File: src/rtl/pipe_stage_elastic.sv
// Elastic pipeline register: main register M drives the outputs from flops,
// optional skid register S decouples in_ready from out_ready (SKID=1).
module pipe_stage_elastic #(
    parameter int DATA_W = 32,
    parameter int CTRL_W = 8,
    parameter int SKID   = 1,
    parameter int CNT_W  = 16
) (
    input  logic              clk,
    input  logic              rst_n,
    input  logic              flush,
    input  logic              in_valid,
    output logic              in_ready,
    input  logic [CTRL_W-1:0] in_ctrl,
    input  logic [DATA_W-1:0] in_data,
    output logic              out_valid,
    input  logic              out_ready,
    output logic [CTRL_W-1:0] out_ctrl,
    output logic [DATA_W-1:0] out_data,
    output logic [1:0]        occupancy,
    output logic [CNT_W-1:0]  stall_cnt
);

    logic              r_m_valid, r_s_valid, r_in_ready;
    logic [CTRL_W-1:0] r_m_ctrl, r_s_ctrl;
    logic [DATA_W-1:0] r_m_data, r_s_data;
    logic [CNT_W-1:0]  r_stall_cnt;

    logic              w_m_valid_nxt, w_s_valid_nxt;
    logic [CTRL_W-1:0] w_m_ctrl_nxt, w_s_ctrl_nxt;
    logic [DATA_W-1:0] w_m_data_nxt, w_s_data_nxt;
    logic              w_in_ready, w_accept, w_pop;

    // The skid variant exposes only the flop; the single-entry variant lets a pop free the slot.
    assign w_in_ready = (SKID != 0) ? r_in_ready : (!r_m_valid || out_ready);
    assign w_accept   = in_valid && w_in_ready && !flush;
    assign w_pop      = r_m_valid && out_ready;

    always_comb begin
        // NOTE: every next-state net gets a default first, so no path can infer a latch.
        w_m_valid_nxt = r_m_valid;
        w_m_ctrl_nxt  = r_m_ctrl;
        w_m_data_nxt  = r_m_data;
        w_s_valid_nxt = r_s_valid;
        w_s_ctrl_nxt  = r_s_ctrl;
        w_s_data_nxt  = r_s_data;
        if (flush) begin
            w_m_valid_nxt = 1'b0;
            w_m_ctrl_nxt  = '0;
            w_m_data_nxt  = '0;
            w_s_valid_nxt = 1'b0;
            w_s_ctrl_nxt  = '0;
            w_s_data_nxt  = '0;
        end else if (SKID != 0) begin
            if (!r_m_valid || w_pop) begin
                // M frees up: the older skid entry wins over a new input.
                if (r_s_valid) begin
                    w_m_valid_nxt = 1'b1;
                    w_m_ctrl_nxt  = r_s_ctrl;
                    w_m_data_nxt  = r_s_data;
                    w_s_valid_nxt = 1'b0;
                    w_s_ctrl_nxt  = '0;
                    w_s_data_nxt  = '0;
                end else if (w_accept) begin
                    w_m_valid_nxt = 1'b1;
                    w_m_ctrl_nxt  = in_ctrl;
                    w_m_data_nxt  = in_data;
                end else begin
                    w_m_valid_nxt = 1'b0;
                    w_m_ctrl_nxt  = '0;
                    w_m_data_nxt  = '0;
                end
            end else if (w_accept) begin
                w_s_valid_nxt = 1'b1;
                w_s_ctrl_nxt  = in_ctrl;
                w_s_data_nxt  = in_data;
            end
        end else begin
            if (w_accept) begin
                w_m_valid_nxt = 1'b1;
                w_m_ctrl_nxt  = in_ctrl;
                w_m_data_nxt  = in_data;
            end else if (w_pop) begin
                w_m_valid_nxt = 1'b0;
                w_m_ctrl_nxt  = '0;
                w_m_data_nxt  = '0;
            end
        end
    end

    always_ff @(posedge clk) begin
        // NOTE: non-blocking assignments so every flop samples pre-edge values together.
        if (!rst_n) begin
            r_m_valid   <= 1'b0;
            r_m_ctrl    <= '0;
            r_m_data    <= '0;
            r_s_valid   <= 1'b0;
            r_s_ctrl    <= '0;
            r_s_data    <= '0;
            r_in_ready  <= 1'b1;
            r_stall_cnt <= '0;
        end else begin
            r_m_valid  <= w_m_valid_nxt;
            r_m_ctrl   <= w_m_ctrl_nxt;
            r_m_data   <= w_m_data_nxt;
            r_s_valid  <= w_s_valid_nxt;
            r_s_ctrl   <= w_s_ctrl_nxt;
            r_s_data   <= w_s_data_nxt;
            r_in_ready <= !w_s_valid_nxt;
            if (r_m_valid && !out_ready && (r_stall_cnt != '1))
                r_stall_cnt <= r_stall_cnt + CNT_W'(1);
        end
    end

    assign in_ready  = w_in_ready;
    assign out_valid = r_m_valid;
    assign out_ctrl  = r_m_ctrl;
    assign out_data  = r_m_data;
    assign occupancy = {1'b0, r_m_valid} + {1'b0, r_s_valid};
    assign stall_cnt = r_stall_cnt;

endmodule

File: config.mk
export PLATFORM = ihp-sg13g2
export DESIGN_NAME = pipe_stage_elastic
export DESIGN_NICKNAME = d
export VERILOG_FILES = /design/src/rtl/pipe_stage_elastic.sv
export SDC_FILE = /design/constraint.sdc
export NUM_CORES = 1
export LEC_CHECK = 0
export ABC_AREA = 1
export BUFFER_PORTS_ARGS = -buffer_cell sg13g2_buf_4
export CAP_MARGIN = 25
export CORE_UTILIZATION = 50
export DETAILED_ROUTE_END_ITERATION = 8
export HOLD_SLACK_MARGIN = 0.1
export PLACE_DENSITY = 0.86
export RECOVER_POWER = 100
export SLEW_MARGIN = 30
export SYNTH_ARGS = -nofsm -noshare
export SYNTH_HDL_FRONTEND = slang
export SYNTH_SLANG_ARGS = --single-unit
File: constraint.sdc
create_clock -name clk -period 3.5 [get_ports clk]
set_input_delay 0.175 -clock clk [delete_from_list [all_inputs] [get_ports clk]]
set_output_delay 0.175 -clock clk [all_outputs]
set_load 0.05 [all_outputs]
File: ihp-sg13g2_excerpts/config.mk
# From ihp-sg13g2/config.mk (excerpt)
# A value set with ?= is a default, which the design's own settings replace.
export DONT_USE_CELLS += \
sg13g2_lgcp_1 \
sg13g2_sighold \
sg13g2_slgcp_1 \
sg13g2_dfrbp_2
export IO_PLACER_V ?= Metal2
export IO_PLACER_H ?= Metal3
export MIN_ROUTING_LAYER    ?= Metal2
export MAX_ROUTING_LAYER    ?= Metal5
File: ihp-sg13g2_excerpts/tech.lef
# From ihp-sg13g2/lef/sg13g2_tech.lef (excerpt)
LAYER Metal1
  TYPE ROUTING ;
  DIRECTION HORIZONTAL ;
  PITCH 0.42 ;
  WIDTH 0.16 ;
END Metal1
LAYER Metal2
  TYPE ROUTING ;
  DIRECTION VERTICAL ;
  PITCH 0.48 ;
  WIDTH 0.20 ;
END Metal2
LAYER Metal3
  TYPE ROUTING ;
  DIRECTION HORIZONTAL ;
  PITCH 0.42 ;
  WIDTH 0.20 ;
END Metal3
LAYER Metal4
  TYPE ROUTING ;
  DIRECTION VERTICAL ;
  PITCH 0.48 ;
  WIDTH 0.20 ;
END Metal4
LAYER Metal5
  TYPE ROUTING ;
  DIRECTION HORIZONTAL ;
  PITCH 0.42 ;
  WIDTH 0.20 ;
END Metal5
# From ihp-sg13g2/lef/sg13g2_stdcell.lef (excerpt)
SITE CoreSite
  CLASS CORE ;
  SIZE 0.48 BY 3.78 ;
END CoreSite
File: ihp-sg13g2_excerpts/setRC.tcl
# From ihp-sg13g2/setRC.tcl (excerpt)
# kohm/um and pF/um, for estimates until the routed wires are extracted.
set_layer_rc -layer Metal2 -resistance 2.53519E-03 -capacitance 1.69121E-04
set_layer_rc -layer Metal3 -resistance 1.54329E-03 -capacitance 1.82832E-04
set_layer_rc -layer Metal4 -resistance 6.31424E-04 -capacitance 1.66454E-04
set_layer_rc -layer Metal5 -resistance 6.84051E-04 -capacitance 8.57431E-05
set_wire_rc -signal -resistance 2.07259E-03 -capacitance 1.73072E-04
set_wire_rc -clock -resistance 2.48603E-03 -capacitance 1.44812E-04
File: ihp-sg13g2_excerpts/cells.lib
/* An excerpt, not the whole library; the values are those that the flow read. It holds, for a
   selection of cell families, the type with the most instances after synthesis of the first run.
   Some cells of the worst setup path after synthesis of the first run are included. Some of that
   path's arcs have their delay table, in full. Everything else is left out. */
/* ihp-sg13g2/lib/sg13g2_stdcell_typ_1p20V_25C.lib */
library (sg13g2_stdcell_typ_1p20V_25C) {
  delay_model : table_lookup;
  capacitive_load_unit (1,pf);
  leakage_power_unit : "1pW";
  time_unit : "1ns";
  voltage_unit : "1V";
  nom_temperature : 25;
  nom_voltage : 1.2;
  operating_conditions (sg13g2_stdcell_typ_1p20V_25C) {
    process : 1;
    temperature : 25;
    voltage : 1.2;
  }
  lu_table_template (TIMING_DELAY_7x7ds1) {
    variable_1 : input_net_transition;
    variable_2 : total_output_net_capacitance;
  }
  cell (sg13g2_a21oi_1) {
    area : 9.072;
    cell_leakage_power : 114.477;
    pin (Y) {
      direction : "output";
      function : "!((A1*A2)+B1)";
    }
    pin (A1) {
      direction : "input";
      capacitance : 0.00301392;
    }
    pin (A2) {
      direction : "input";
      capacitance : 0.00304949;
    }
    pin (B1) {
      direction : "input";
      capacitance : 0.00287829;
    }
  }
  cell (sg13g2_buf_1) {
    area : 7.2576;
    cell_leakage_power : 110.317;
    pin (X) {
      direction : "output";
      function : "A";
    }
    pin (A) {
      direction : "input";
      capacitance : 0.00226339;
    }
  }
  cell (sg13g2_buf_4) {
    area : 14.5152;
    pin (X) {
      direction : "output";
      function : "A";
      timing () {
        related_pin : "A";
        timing_sense : positive_unate;
        timing_type : combinational;
        cell_fall (TIMING_DELAY_7x7ds1) {
          index_1 ("0.0186, 0.0966, 0.174, 0.3294, 0.6408, 1.263, 2.5074");
          index_2 ("0.001, 0.0936, 0.156, 0.2592, 0.432, 0.72, 1.2");
          values ( \
            "0.0624446, 0.126646, 0.162059, 0.219971, 0.3164, 0.47678, 0.744084", \
            "0.0998451, 0.165055, 0.200625, 0.258456, 0.354944, 0.515315, 0.782426", \
            "0.124525, 0.191821, 0.227359, 0.285247, 0.381483, 0.541902, 0.809068", \
            "0.159644, 0.231784, 0.267445, 0.325087, 0.421314, 0.581694, 0.848629", \
            "0.206049, 0.287523, 0.324136, 0.381138, 0.476863, 0.636349, 0.903047", \
            "0.260422, 0.356317, 0.393672, 0.451581, 0.546171, 0.704788, 0.970741", \
            "0.316414, 0.433542, 0.476436, 0.536923, 0.632485, 0.792146, 1.05667" \
          );
        }
      }
    }
    pin (A) {
      direction : "input";
      capacitance : 0.00370215;
    }
  }
  cell (sg13g2_dfrbpq_1) {
    area : 48.9888;
    cell_leakage_power : 510.516;
    pin (Q) {
      direction : "output";
      function : "IQ";
    }
    pin (CLK) {
      direction : "input";
      capacitance : 0.00276968;
    }
    pin (D) {
      direction : "input";
      capacitance : 0.00141962;
    }
    pin (RESET_B) {
      direction : "input";
      capacitance : 0.00508666;
    }
    ff (IQ,IQN) {
      clear : "RESET_B'";
      clocked_on : "CLK";
      next_state : "D";
    }
  }
  cell (sg13g2_nor2_1) {
    area : 7.2576;
    pin (Y) {
      direction : "output";
      function : "!(A+B)";
      timing () {
        related_pin : "A";
        timing_sense : negative_unate;
        timing_type : combinational;
        cell_fall (TIMING_DELAY_7x7ds1) {
          index_1 ("0.0186, 0.0966, 0.174, 0.3294, 0.6408, 1.263, 2.5074");
          index_2 ("0.001, 0.0234, 0.039, 0.0648, 0.108, 0.18, 0.3");
          values ( \
            "0.025147, 0.0766595, 0.111257, 0.168277, 0.263659, 0.422567, 0.687349", \
            "0.0514367, 0.123247, 0.160424, 0.218452, 0.313842, 0.472716, 0.7375", \
            "0.0665129, 0.158645, 0.202051, 0.265063, 0.362905, 0.521918, 0.786488", \
            "0.0866908, 0.21205, 0.267323, 0.343777, 0.45335, 0.618683, 0.883989", \
            "0.113926, 0.290583, 0.365769, 0.466, 0.602317, 0.793894, 1.07699", \
            "0.148626, 0.400171, 0.507214, 0.64446, 0.829718, 1.07396, 1.41199", \
            "0.191444, 0.541828, 0.697173, 0.897456, 1.15292, 1.49153, 1.93182" \
          );
        }
      }
    }
    pin (A) {
      direction : "input";
      capacitance : 0.00304068;
    }
    pin (B) {
      direction : "input";
      capacitance : 0.00291906;
    }
  }
  cell (sg13g2_nor2b_1) {
    area : 9.072;
    cell_leakage_power : 130.258;
    pin (Y) {
      direction : "output";
      function : "!(A+!B_N)";
    }
    pin (A) {
      direction : "input";
      capacitance : 0.00292348;
    }
    pin (B_N) {
      direction : "input";
      capacitance : 0.00226593;
    }
  }
}
* The excerpt's cells in the synthesized netlist of the first run *
instances and area
  cell              count  area (µm²)
  dfrbpq_1          99     4849.9
  nor2b_1           85     771.1
  a21oi_1           59     535.2
  nor2_1            54     391.9
  buf_1             33     239.5
  buf_4             2      29.0
  other types (15)  152    1560.7
  total             484    8377.4

* Cell delays on the worst setup path before layout of the first run *
OpenSTA, ideal clock, no wires.

start of the path
  path type = flip-flop to flip-flop
  launch clock arrival = 0.0000 ns

arcs
  cell      arc       edge in and out  input slew (ns)  load capacitance (pF)  arc delay (ns)  output arrival (ns)
  dfrbpq_1  CLK to Q  rise to rise     0.0000           0.0620                 0.3199          0.3199
  nand2_2   B to Y    rise to fall     0.2579           0.0136                 0.1211          0.4410
  nor3_2    C to Y    fall to rise     0.0874           0.0058                 0.0892          0.5302
  nand4_1   A to Y    rise to fall     0.0831           0.0133                 0.1802          0.7104
  nor3_2    C to Y    fall to rise     0.2002           0.0084                 0.1252          0.8356
  nand3_1   A to Y    rise to fall     0.1140           0.0133                 0.1566          0.9922
  nor3_2    C to Y    fall to rise     0.1580           0.0088                 0.1195          1.1117
  nand3_1   A to Y    rise to fall     0.1107           0.0036                 0.0895          1.2012
  buf_4     A to X    fall to fall     0.0826           0.0292                 0.1129          1.3141
  buf_4     A to X    fall to fall     0.0387           0.0294                 0.0919          1.4060
  a21oi_1   A1 to Y   fall to rise     0.0376           0.0030                 0.0652          1.4712
  nor2_1    A to Y    rise to fall     0.0808           0.0014                 0.0474          1.5186

end of the path
  arrival = 1.5186 ns
  required time = 3.3794 ns
  slack = 1.8608 ns

==> results of run 1 <==
[synthesized netlist by cell type]
master and number:
a22oi_1 40, nor3_2 4, xor2_1 1, dfrbpq_1 99
nand4_1 1, inv_1 18, nor3_1 3, a21oi_1 59
buf_4 2, o21ai_1 1, nand3_1 12, xnor2_1 5
and3_1 1, nand2_2 2, a21o_1 40, nor2_1 54
nor2b_1 85, buf_1 33, tiehi 1, and2_1 2
nand2_1 21
[through the flow]
step / cell area, µm² / cells / power [mW] / utilization / hold WS [ns]
6_report: 11300 / 768 / 2.32 / 0.702 / 0.122
3_5_place_dp: 10700 / 698 / 1.67 / 0.663 / 0.303
4_1_cts: 11800 / 768 / 2.34 / 0.732 / 0.111
3_3_place_gp: 10700 / 698 / 1.67 / 0.663 / 0.301
2_1_floorplan: 9090 / 582 / 1.62 / - / 0.290
5_1_grt: 11300 / 768 / 2.39 / 0.702 / 0.108
[cells in the final DEF, fill, tap and decap left out, drive strengths merged]
cell and instances:
a21o 40, a21oi 59, a22oi 40, and2 2
and3 1, buf 168, dfrbpq 99, dlygate4sd3 40
inv 31, nand2 23, nand3 12, nand4 1
nor2 54, nor2b 85, nor3 7, o21ai 1
tiehi 99, xnor2 5, xor2 1
[final timing paths]
check,from,endpoint,slack [ns],cells past startpoint
worst max register to register,stall_cnt[1],stall_cnt[0],1.29,12
worst min-delay path,in_ctrl[5],r_s_ctrl[5],0.12,3
worst min register to register,out_data[28],out_data[28],0.31,1
worst max-delay path,stall_cnt[1],stall_cnt[0],1.29,12
[power by group]
part,total [mW],internal [mW],switching [mW]
logic,0.139,0.0714,0.0677
clock network,0.643,0.356,0.287
registers,1.54,1.54,0.00320
[logic make-up (layout without fill, tap and decap cells)]
kind of cell    count (synthesis)  in the layout  synth area share
compound gates                140            140             0.177
xor+xnor                        6              6            0.0104
buf+inv                        53            239            0.0437
flops                          99             99             0.579
other cells                     1             99          0.000866
simple gates                  185            185             0.189
[area by class of cell]
type                       instances  share of cell area
tie                               99              0.0635
inverter                          18             0.00866
timing repair buffer             191               0.182
clock buffer                      17              0.0347
multi-input combinational        331               0.276
clock inverter                    13             0.00626
sequential                        99               0.429
[flip-flops by register name (all words and copies together) (netlist names)]
register,flops
in_ready,1
out_ctrl,8
out_data,32
out_valid,1
r_s_ctrl,8
r_s_data,32
r_s_valid,1
stall_cnt,16
[worst max-delay path, cell delays in order (launching register included)]
cell	delay (ns)
dfrbpq_1	0.21
nand2_1	0.12
nor3_1	0.14
nand4_1	0.21
nor3_1	0.22
nand3_1	0.20
nor3_1	0.21
nand3_1	0.24
buf_1	0.18
buf_1	0.16
nand2_1	0.06
nand2_1	0.05
a21oi_1	0.08
[routing by layer]
| metal | track usage | up-vias | share of wire |
|---|---|---|---|
| Metal5 | 0 | - | 0.0022 |
| Metal4 | 0.00118 | 2 | 0.030 |
| Metal3 | 0.139 | 106 | 0.43 |
| Metal2 | 0.232 | 1820 | 0.54 |
| Metal1 | - | 2171 | - |
==> results.cfg, run 1 <==
[clock_tree]
postCtsHoldBufs = 40
cts.clk_slew.worst_paths_ns = 0.04
clk_path_buf_depth = 2
cts_buffers = 17
cts_setup_buffers = 0
cts.sink_count = 99
cts_tree = built
h-tree-depth = 4
clk_latency_ns = 0.33
cts_resized = 0
clockRootBuffer = buf_4

[sta]
drv_fanout = 1
fin_setup_tns_ns = 0
tightestPinTransition_ns = 0.398
min_period_over_period = 0.631
worst_clock_skew_ns = 0.00401
finalHoldViolations = 0
slew_headroom = 0.841
period_needed_ns = 2.21
fmax_mhz = 453
worst_slack_ns = 1.29
drv_slew = 0
setup_viol = 0
rsz0062_at_grt = false

[global_route]
track_usage = 0.0905
grt_pass1_wl_mm = 27.9
first_global_vias = 4259
overflow = 0
antenna_found_initial = 0
grt_max_degree = 17

[detailed_routing]
drt_iter0_markers = 249
drtPass1Iterations = 4
wire_per_inst_um = 22.9
drt-metal2-wl_mm = 9.55
metal3_length_mm = 7.49
drc_errors = 0
dr_wl_metal4_um = 525
detail_route.wirelength_mm = 17.6
drtAntennaViolNets = 0
dr_total_vias = 4099
vias_per_cell = 5.34

[yosys]
syn_inst = 484
ys_warn_count = 1
synth.area.top_cells = dfrbpq_1, nor2b_1, a21oi_1
ys_types = 21
synth.avg_cell_area_um2 = 17.3
synth_top_area_frac = 0.579
netlist_area_mm2 = 0.00838
yosysSeqAreaShare = 0.579
synth_seq_cells = 99
synth_top_cell_by_area = dfrbpq_1

[floorplanning]
coreArea_mm2 = 0.0161
start_util = 0.520
die_height_um = 164
num_rows = 33
num_tap_cells = 0
dieArea_mm2 = 0.0270
io_pins = 105
die_w_um = 164

[run]
drv_cap = 0

[critical_path]
required_ns = 3.71
cp_max_fo = 8
worstSetupPathType = reg -> reg
cp-start-kind = flip-flop
endpoint_kind = flip-flop
cp.arrival_ns = 2.42

[cells_and_area]
nets = 802
synthToLayoutAreaGrowth_pct = 35.0
regArea_mm2 = 0.00485
drive_gt1_frac = 0.0781
multi_input_area_mm2 = 0.00312
fill_cells = 714
antennaDiodeCount = 0

[place]
dp_hpwl_mm = 13.1
pre_cts_ws_ns = 1.56
io_buffers = 104
place_congestion = 0.508

[outcome]
failed_checks = fanout limit
outcome = complete, but fails checks

[hold_path]
hp-class = in -> reg

[power]
p_leak_nw = 378
powerDensity_mw_per_mm2 = 205
peakVddDrop_mv = 2.76
Note: power is estimated with default switching activity, not from simulation.
==> inputs of run 2 (changes only) <==
--- a/config.mk
+++ b/config.mk
@@ -5,13 +5,13 @@
 export SDC_FILE = /design/constraint.sdc
 export NUM_CORES = 1
 export LEC_CHECK = 0
-export ABC_AREA = 1
+export ABC_AREA = 0
 export BUFFER_PORTS_ARGS = -buffer_cell sg13g2_buf_4
 export CAP_MARGIN = 25
-export CORE_UTILIZATION = 50
+export CORE_UTILIZATION = 49
 export DETAILED_ROUTE_END_ITERATION = 8
 export HOLD_SLACK_MARGIN = 0.1
-export PLACE_DENSITY = 0.86
+export PLACE_DENSITY = 0.89
 export RECOVER_POWER = 100
 export SLEW_MARGIN = 30
 export SYNTH_ARGS = -nofsm -noshare
==> constraint.sdc (replaced) <==
create_clock -name clk -period 2 [get_ports clk]
set_input_delay 0.1 -clock clk [delete_from_list [all_inputs] [get_ports clk]]
set_output_delay 0.1 -clock clk [all_outputs]
set_load 0.05 [all_outputs]
==> results.cfg, run 2 <==
[outcome]
outcome = complete, but fails checks
failed_checks = fanout limit

[sta]
drv_slew = 0
tightestPinTransition_ns = 0.477
slew_headroom = 0.810
finalHoldViolations = 0
setup_viol = 0
drv_fanout = 1
rsz0062_at_grt = false
period_needed_ns = 1.64
worst_clock_skew_ns = 0.00630
min_period_over_period = 0.820
fmax_mhz = 610
fin_setup_tns_ns = 0

[critical_path]
cp_cell_sequence = dlygate4sd3_1 -> dlygate4sd2_1 -> nand2b_1 -> nor3_1 -> buf_1 -> buf_1 -> a22oi_1 -> inv_1
required_ns = 2.21
worstSetupPathType = in -> reg
rrSetupSlack_ns = 0.52
timing.rr.start = out_valid
path_delay_family = buffers and inverters
cp-start-kind = primary input
critPathMaxStageDelay_ns = 0.36
slowest_stage = dlygate4sd3_1
cp_max_fo = 8
cp.arrival_ns = 1.85
crit_buf_inv = 5
endpoint_kind = flip-flop
cpMostUsedCell = buf_1
crit_path_start = flush

[floorplanning]
die_w_um = 163
num_tap_cells = 0
start_util = 0.507
coreArea_mm2 = 0.0159
die_height_um = 163
io_pins = 105
num_rows = 33
dieArea_mm2 = 0.0267

[cells_and_area]
fill_cells = 729
antennaDiodeCount = 0
final_cell_mix = dfrbpq_1, tiehi, buf_1
drive_gt1_frac = 0.0851
final_area_mm2 = 0.0111
nets = 739
synthToLayoutAreaGrowth_pct = 36.9

[clock_tree]
h-tree-depth = 4
cts.sink_count = 99
cts_tree = built
cts_buffers = 17
clk_path_buf_depth = 2
cts.clk_slew.worst_paths_ns = 0.04
clk_latency_ns = 0.34
clockRootBuffer = buf_4

[power]
powerDensity_mw_per_mm2 = 370
netSwitchingFraction = 0.156
p_leak_nw = 377
seqPwrFrac = 0.663
combPwrFrac = 0.063
clock_power_share = 0.275
total_power_mw = 4.09
peakVddDrop_mv = 5.91
p_int_mw = 3.45
p_sw_mw = 0.639

[yosys]
synth.avg_cell_area_um2 = 19.2
synth_seq_cells = 99
ys_warn_count = 1
yosysSeqAreaShare = 0.601
yosysMostFrequentCell = dfrbpq_1
synth.cells.most_frequent = dfrbpq_1, a22oi_1, inv_1
ys_types = 27
synth_top_area_frac = 0.601
syn_inst = 421
ys.flop_type = dfrbpq_1
synth_top_cell_by_area = dfrbpq_1
netlist_area_mm2 = 0.00808
synth.area.top_cells = dfrbpq_1, a22oi_1, mux2_1

[place]
placedInstanceArea_mm2 = 0.0103
place_congestion = 0.507
dp_hpwl_mm = 13.1
io_buffers = 104

[detailed_routing]
drc_errors = 0
drtPass1Iterations = 4
dr_total_vias = 3938
drt_iter0_markers = 368
wire_per_inst_um = 25.0
vias_per_cell = 5.59
drtAntennaViolNets = 0
detail_route.wirelength_mm = 17.6

[global_route]
grt_max_degree = 17
antenna_found_initial = 0
overflow = 0
grt_pass1_wl_mm = 27.6
track_usage = 0.0921
first_global_vias = 3970

[hold_path]
hp-class = in -> reg
worstHoldStart = in_valid

[run]
drv_cap = 0
[run 2: changes by cell type after synthesis, sizes merged, moves of 5 or more]
cell / before / now
a21o: 40 / 2
a21oi: 59 / 10
a22oi: 40 / 80
buf: 35 / 30
inv: 18 / 50
mux2: 0 / 43
nand2: 23 / 9
nand3: 12 / 1
nor2: 54 / 49
nor2b: 85 / 1
nor4: 0 / 5
o21ai: 1 / 10
xnor2: 5 / 0
[run 2: layout make-up]
cell class                      count  area, µm²  area share
Inverter                           50        272      0.0246
Timing Repair Buffer              186       2070       0.187
Multi-Input combinational cell    241       2690       0.243
Sequential cell                    99       4850       0.439
Clock inverter                     13       70.8     0.00640
Clock buffer                       17        392      0.0354
Tie cell                           99        719      0.0650
[run 2: final timing paths]
path | depth (start not counted) | to
setup / recovery | 8 | out_data[20]
hold / removal | 5 | out_data[1]
setup reg to reg | 4 | stall_cnt[11]
hold reg to reg | 2 | r_s_data[1]
[run 2: stage by stage]
step | std cells | hold slack [ns] | setup WS [ns] | util
4_1_cts | 705 | 0.154 | 0.548 | 0.723
3_3_place_gp | 631 | 0.276 | 0.680 | 0.649
5_1_grt | 705 | 0.167 | 0.239 | 0.694
2_1_floorplan | 519 | 0.228 | 0.764 | -
3_5_place_dp | 631 | 0.282 | 0.588 | 0.649
6_report | 705 | 0.165 | 0.360 | 0.694
[run 2: routing by layer]
layer   up-vias  routed length, µm  track usage
Metal1     2022                  -            -
Metal2     1740              10100        0.265
Metal3      176               6330        0.116
Metal4        0               1210      0.00532
Metal5        -                  0            0
[run 2: power by group through the flow]
stage,Combinational [mW],Sequential [mW],Clock [mW]
2_1_floorplan,0.0744,2.77,0
3_3_place_gp,0.207,2.74,0
3_5_place_dp,0.211,2.74,0
4_1_cts,0.266,2.71,1.14
5_1_grt,0.277,2.71,1.22
6_report,0.256,2.71,1.12
[run 2: kinds of logic after synthesis]
family                 count (synthesis)  synth area share
XOR/XNOR                               1           0.00180
AND/OR/NAND/NOR                       93             0.100
other                                  1          0.000899
buffers and inverters                 80            0.0632
flip-flops                            99             0.601
AO/OA/AOI/OAI                        104             0.137
multiplexers                          43            0.0966
[run 2: tightest hold or removal path: stages]
cell	delay, ns
buf_4	0.06
a21oi_1	0.07
nor3_1	0.10
a22oi_1	0.09
inv_1	0.04
[run 2: timing repair]
| item | 4_1_cts | 5_1_grt |
|---|---|---|
| resized for setup | 0 | 0 |
| hold buffers | 44 | 0 |
| setup buffers | 0 | 0 |
| hold endpoints to repair | 98 | 0 |
==> inputs of run 3 (changes only) <==
--- a/config.mk
+++ b/config.mk
@@ -8,10 +8,10 @@
 export ABC_AREA = 0
 export BUFFER_PORTS_ARGS = -buffer_cell sg13g2_buf_4
 export CAP_MARGIN = 25
-export CORE_UTILIZATION = 49
+export CORE_UTILIZATION = 50
 export DETAILED_ROUTE_END_ITERATION = 8
 export HOLD_SLACK_MARGIN = 0.1
-export PLACE_DENSITY = 0.89
+export PLACE_DENSITY = 0.87
 export RECOVER_POWER = 100
 export SLEW_MARGIN = 30
 export SYNTH_ARGS = -nofsm -noshare
==> constraint.sdc (replaced) <==
create_clock -name clk -period 1.71 [get_ports clk]
set_input_delay 0.0855 -clock clk [delete_from_list [all_inputs] [get_ports clk]]
set_output_delay 0.0855 -clock clk [all_outputs]
set_load 0.05 [all_outputs]
==> results.cfg, run 3 (synthesis results as in run 2) <==
[outcome]
outcome = complete, but fails checks
failed_checks = fanout limit

[detailed_routing]
detail_route.wirelength_mm = 17.1
drt-metal2-wl_mm = 10.0
dr_wl_metal4_um = 399
drt_iter0_markers = 248
dr_total_vias = 3951
drtPass1Iterations = 4
vias_per_cell = 5.61
wire_per_inst_um = 24.3
metal3_length_mm = 6.68
drc_errors = 0
drtAntennaViolNets = 0

[cells_and_area]
nets = 738
synthToLayoutAreaGrowth_pct = 37.1
antennaDiodeCount = 0
drive_gt1_frac = 0.0895
final_cell_mix = dfrbpq_1, tiehi, buf_1
final_area_mm2 = 0.0111

[global_route]
grt-busiest-layer = Metal2
grt_pass1_wl_mm = 27.2
grt_use_metal2 = 0.246
track_usage = 0.0901
first_global_vias = 4024
grt_max_degree = 17
use_metal4 = 0.00173
antenna_found_initial = 0
gr-usage-metal3 = 0.127
overflow = 0

[power]
clock_power_share = 0.274
peakVddDrop_mv = 6.91
netSwitchingFraction = 0.157
p_leak_nw = 370
powerDensity_mw_per_mm2 = 432
p_sw_mw = 0.750
total_power_mw = 4.78
p_int_mw = 4.03
combPwrFrac = 0.064
seqPwrFrac = 0.662

[critical_path]
cp-start-kind = flip-flop
cp_cell_sequence = nand2b_1 -> nor2_1 -> buf_1 -> buf_1 -> a22oi_1 -> nor2_1
timing.rr.start = out_valid
crit_buf_inv = 2
cp_max_fo = 8
endpoint_kind = flip-flop
cp.arrival_ns = 1.62
path_delay_family = simple AND/OR/NAND/NOR gates
required_ns = 1.92
slowest_stage = nor2_1
worstSetupPathType = reg -> reg
crit_path_start = out_valid
r2r_cells = 6
rrSetupSlack_ns = 0.30
critPathMaxStageDelay_ns = 0.31
r2r_end = r_s_ctrl[4]

[floorplanning]
io_pins = 105
die_w_um = 162
start_util = 0.511
dieArea_mm2 = 0.0263
num_rows = 33
coreArea_mm2 = 0.0158
die_height_um = 162
num_tap_cells = 0

[sta]
tightestPinTransition_ns = 0.467
finalHoldViolations = 0
fin_setup_tns_ns = 0
drv_slew = 0
worst_slack_ns = 0.303
period_needed_ns = 1.41
worst_clock_skew_ns = 0.00772
drv_fanout = 1
min_period_over_period = 0.823
slew_headroom = 0.814
rsz0062_at_grt = false
setup_viol = 0
fmax_mhz = 711

[hold_path]
min_to = out_data[1]
whs_path_depth = 5
worstHoldStart = in_valid
hp-class = in -> reg

[clock_tree]
cts_buffers = 17
cts.clk_slew.worst_paths_ns = 0.04
clk_latency_ns = 0.34
cts.sink_count = 99
h-tree-depth = 4
cts_tree = built
clockRootBuffer = buf_4
clk_path_buf_depth = 2
cts_setup_buffers = 0

[place]
dp_hpwl_mm = 12.9
io_buffers = 104
pre_cts_ws_ns = 0.0907
placedInstanceArea_mm2 = 0.0103
place_congestion = 0.536

[run]
drv_cap = 0
==> run 3: cell types whose count changed in the layout (fill, tap and decap cells not counted) <==
cell | previous run | this run
buf_1 | 98 | 97
buf_4 | 44 | 45
dlygate4sd2_1 | 1 | 0
nor3_1 | 8 | 7
nor3_2 | 0 | 1
nor4_1 | 5 | 4
nor4_2 | 0 | 1
==> run 3: timing repair <==
item,4_1_cts,5_1_grt
hold endpoints to repair,98,0
setup endpoints to repair,0,16
hold buffers,44,0
gates resized for setup,0,1
==> run 3: power by group through the flow <==
stage               Combinational, mW  Sequential (mW)  Clock, mW
floorplan                      0.0870             3.24          0
global placement                0.243             3.20          0
detailed placement              0.248             3.21          0
CTS                             0.313             3.17       1.33
global route                    0.327             3.17       1.42
finish                          0.304             3.17       1.31
==> run 3: through the flow <==
step | util | cells | hold WS, ns
floorplan | - | 519 | 0.214
global placement | 0.654 | 630 | 0.268
detailed placement | 0.654 | 630 | 0.274
CTS | 0.728 | 704 | 0.171
global route | 0.700 | 704 | 0.159
finish | 0.700 | 704 | 0.168
==> run 3: worst max path at each step <==
stage	endpoint	slack, ns	depth (start not counted)
2_1_floorplan	stall_cnt[9]	0.47	5
3_3_place_gp	out_data[19]	0.21	6
3_5_place_dp	out_data[25]	0.09	6
4_1_cts	out_data[25]	0.06	6
5_1_grt	r_s_ctrl[4]	0.18	6
6_report	r_s_ctrl[4]	0.30	6
==> run 3: worst min-delay path: cells and delay by family <==
| kind | cells | cell delay [ns] |
|---|---|---|
| buffers and inverters | 2 | 0.09 |
| and+or+nand+nor | 1 | 0.11 |
| AOI/OAI and AO/OA | 2 | 0.18 |
==> run 3: layout make-up <==
| type | instances | area (µm²) |
|---|---|---|
| clock inverter | 13 | 70.8 |
| multi-input combinational | 241 | 2710 |
| sequential | 99 | 4850 |
| fill | 707 | 4740 |
| clock buffer | 17 | 392 |
| timing repair buffer | 185 | 2060 |
| tie | 99 | 719 |
| inverter | 50 | 272 |
==> run 3: metal layers <==
metal | share of wire | vias to the layer above
Metal5 | 0 | -
Metal4 | 0.023 | 0
Metal3 | 0.39 | 97
Metal2 | 0.59 | 1834
Metal1 | - | 2020
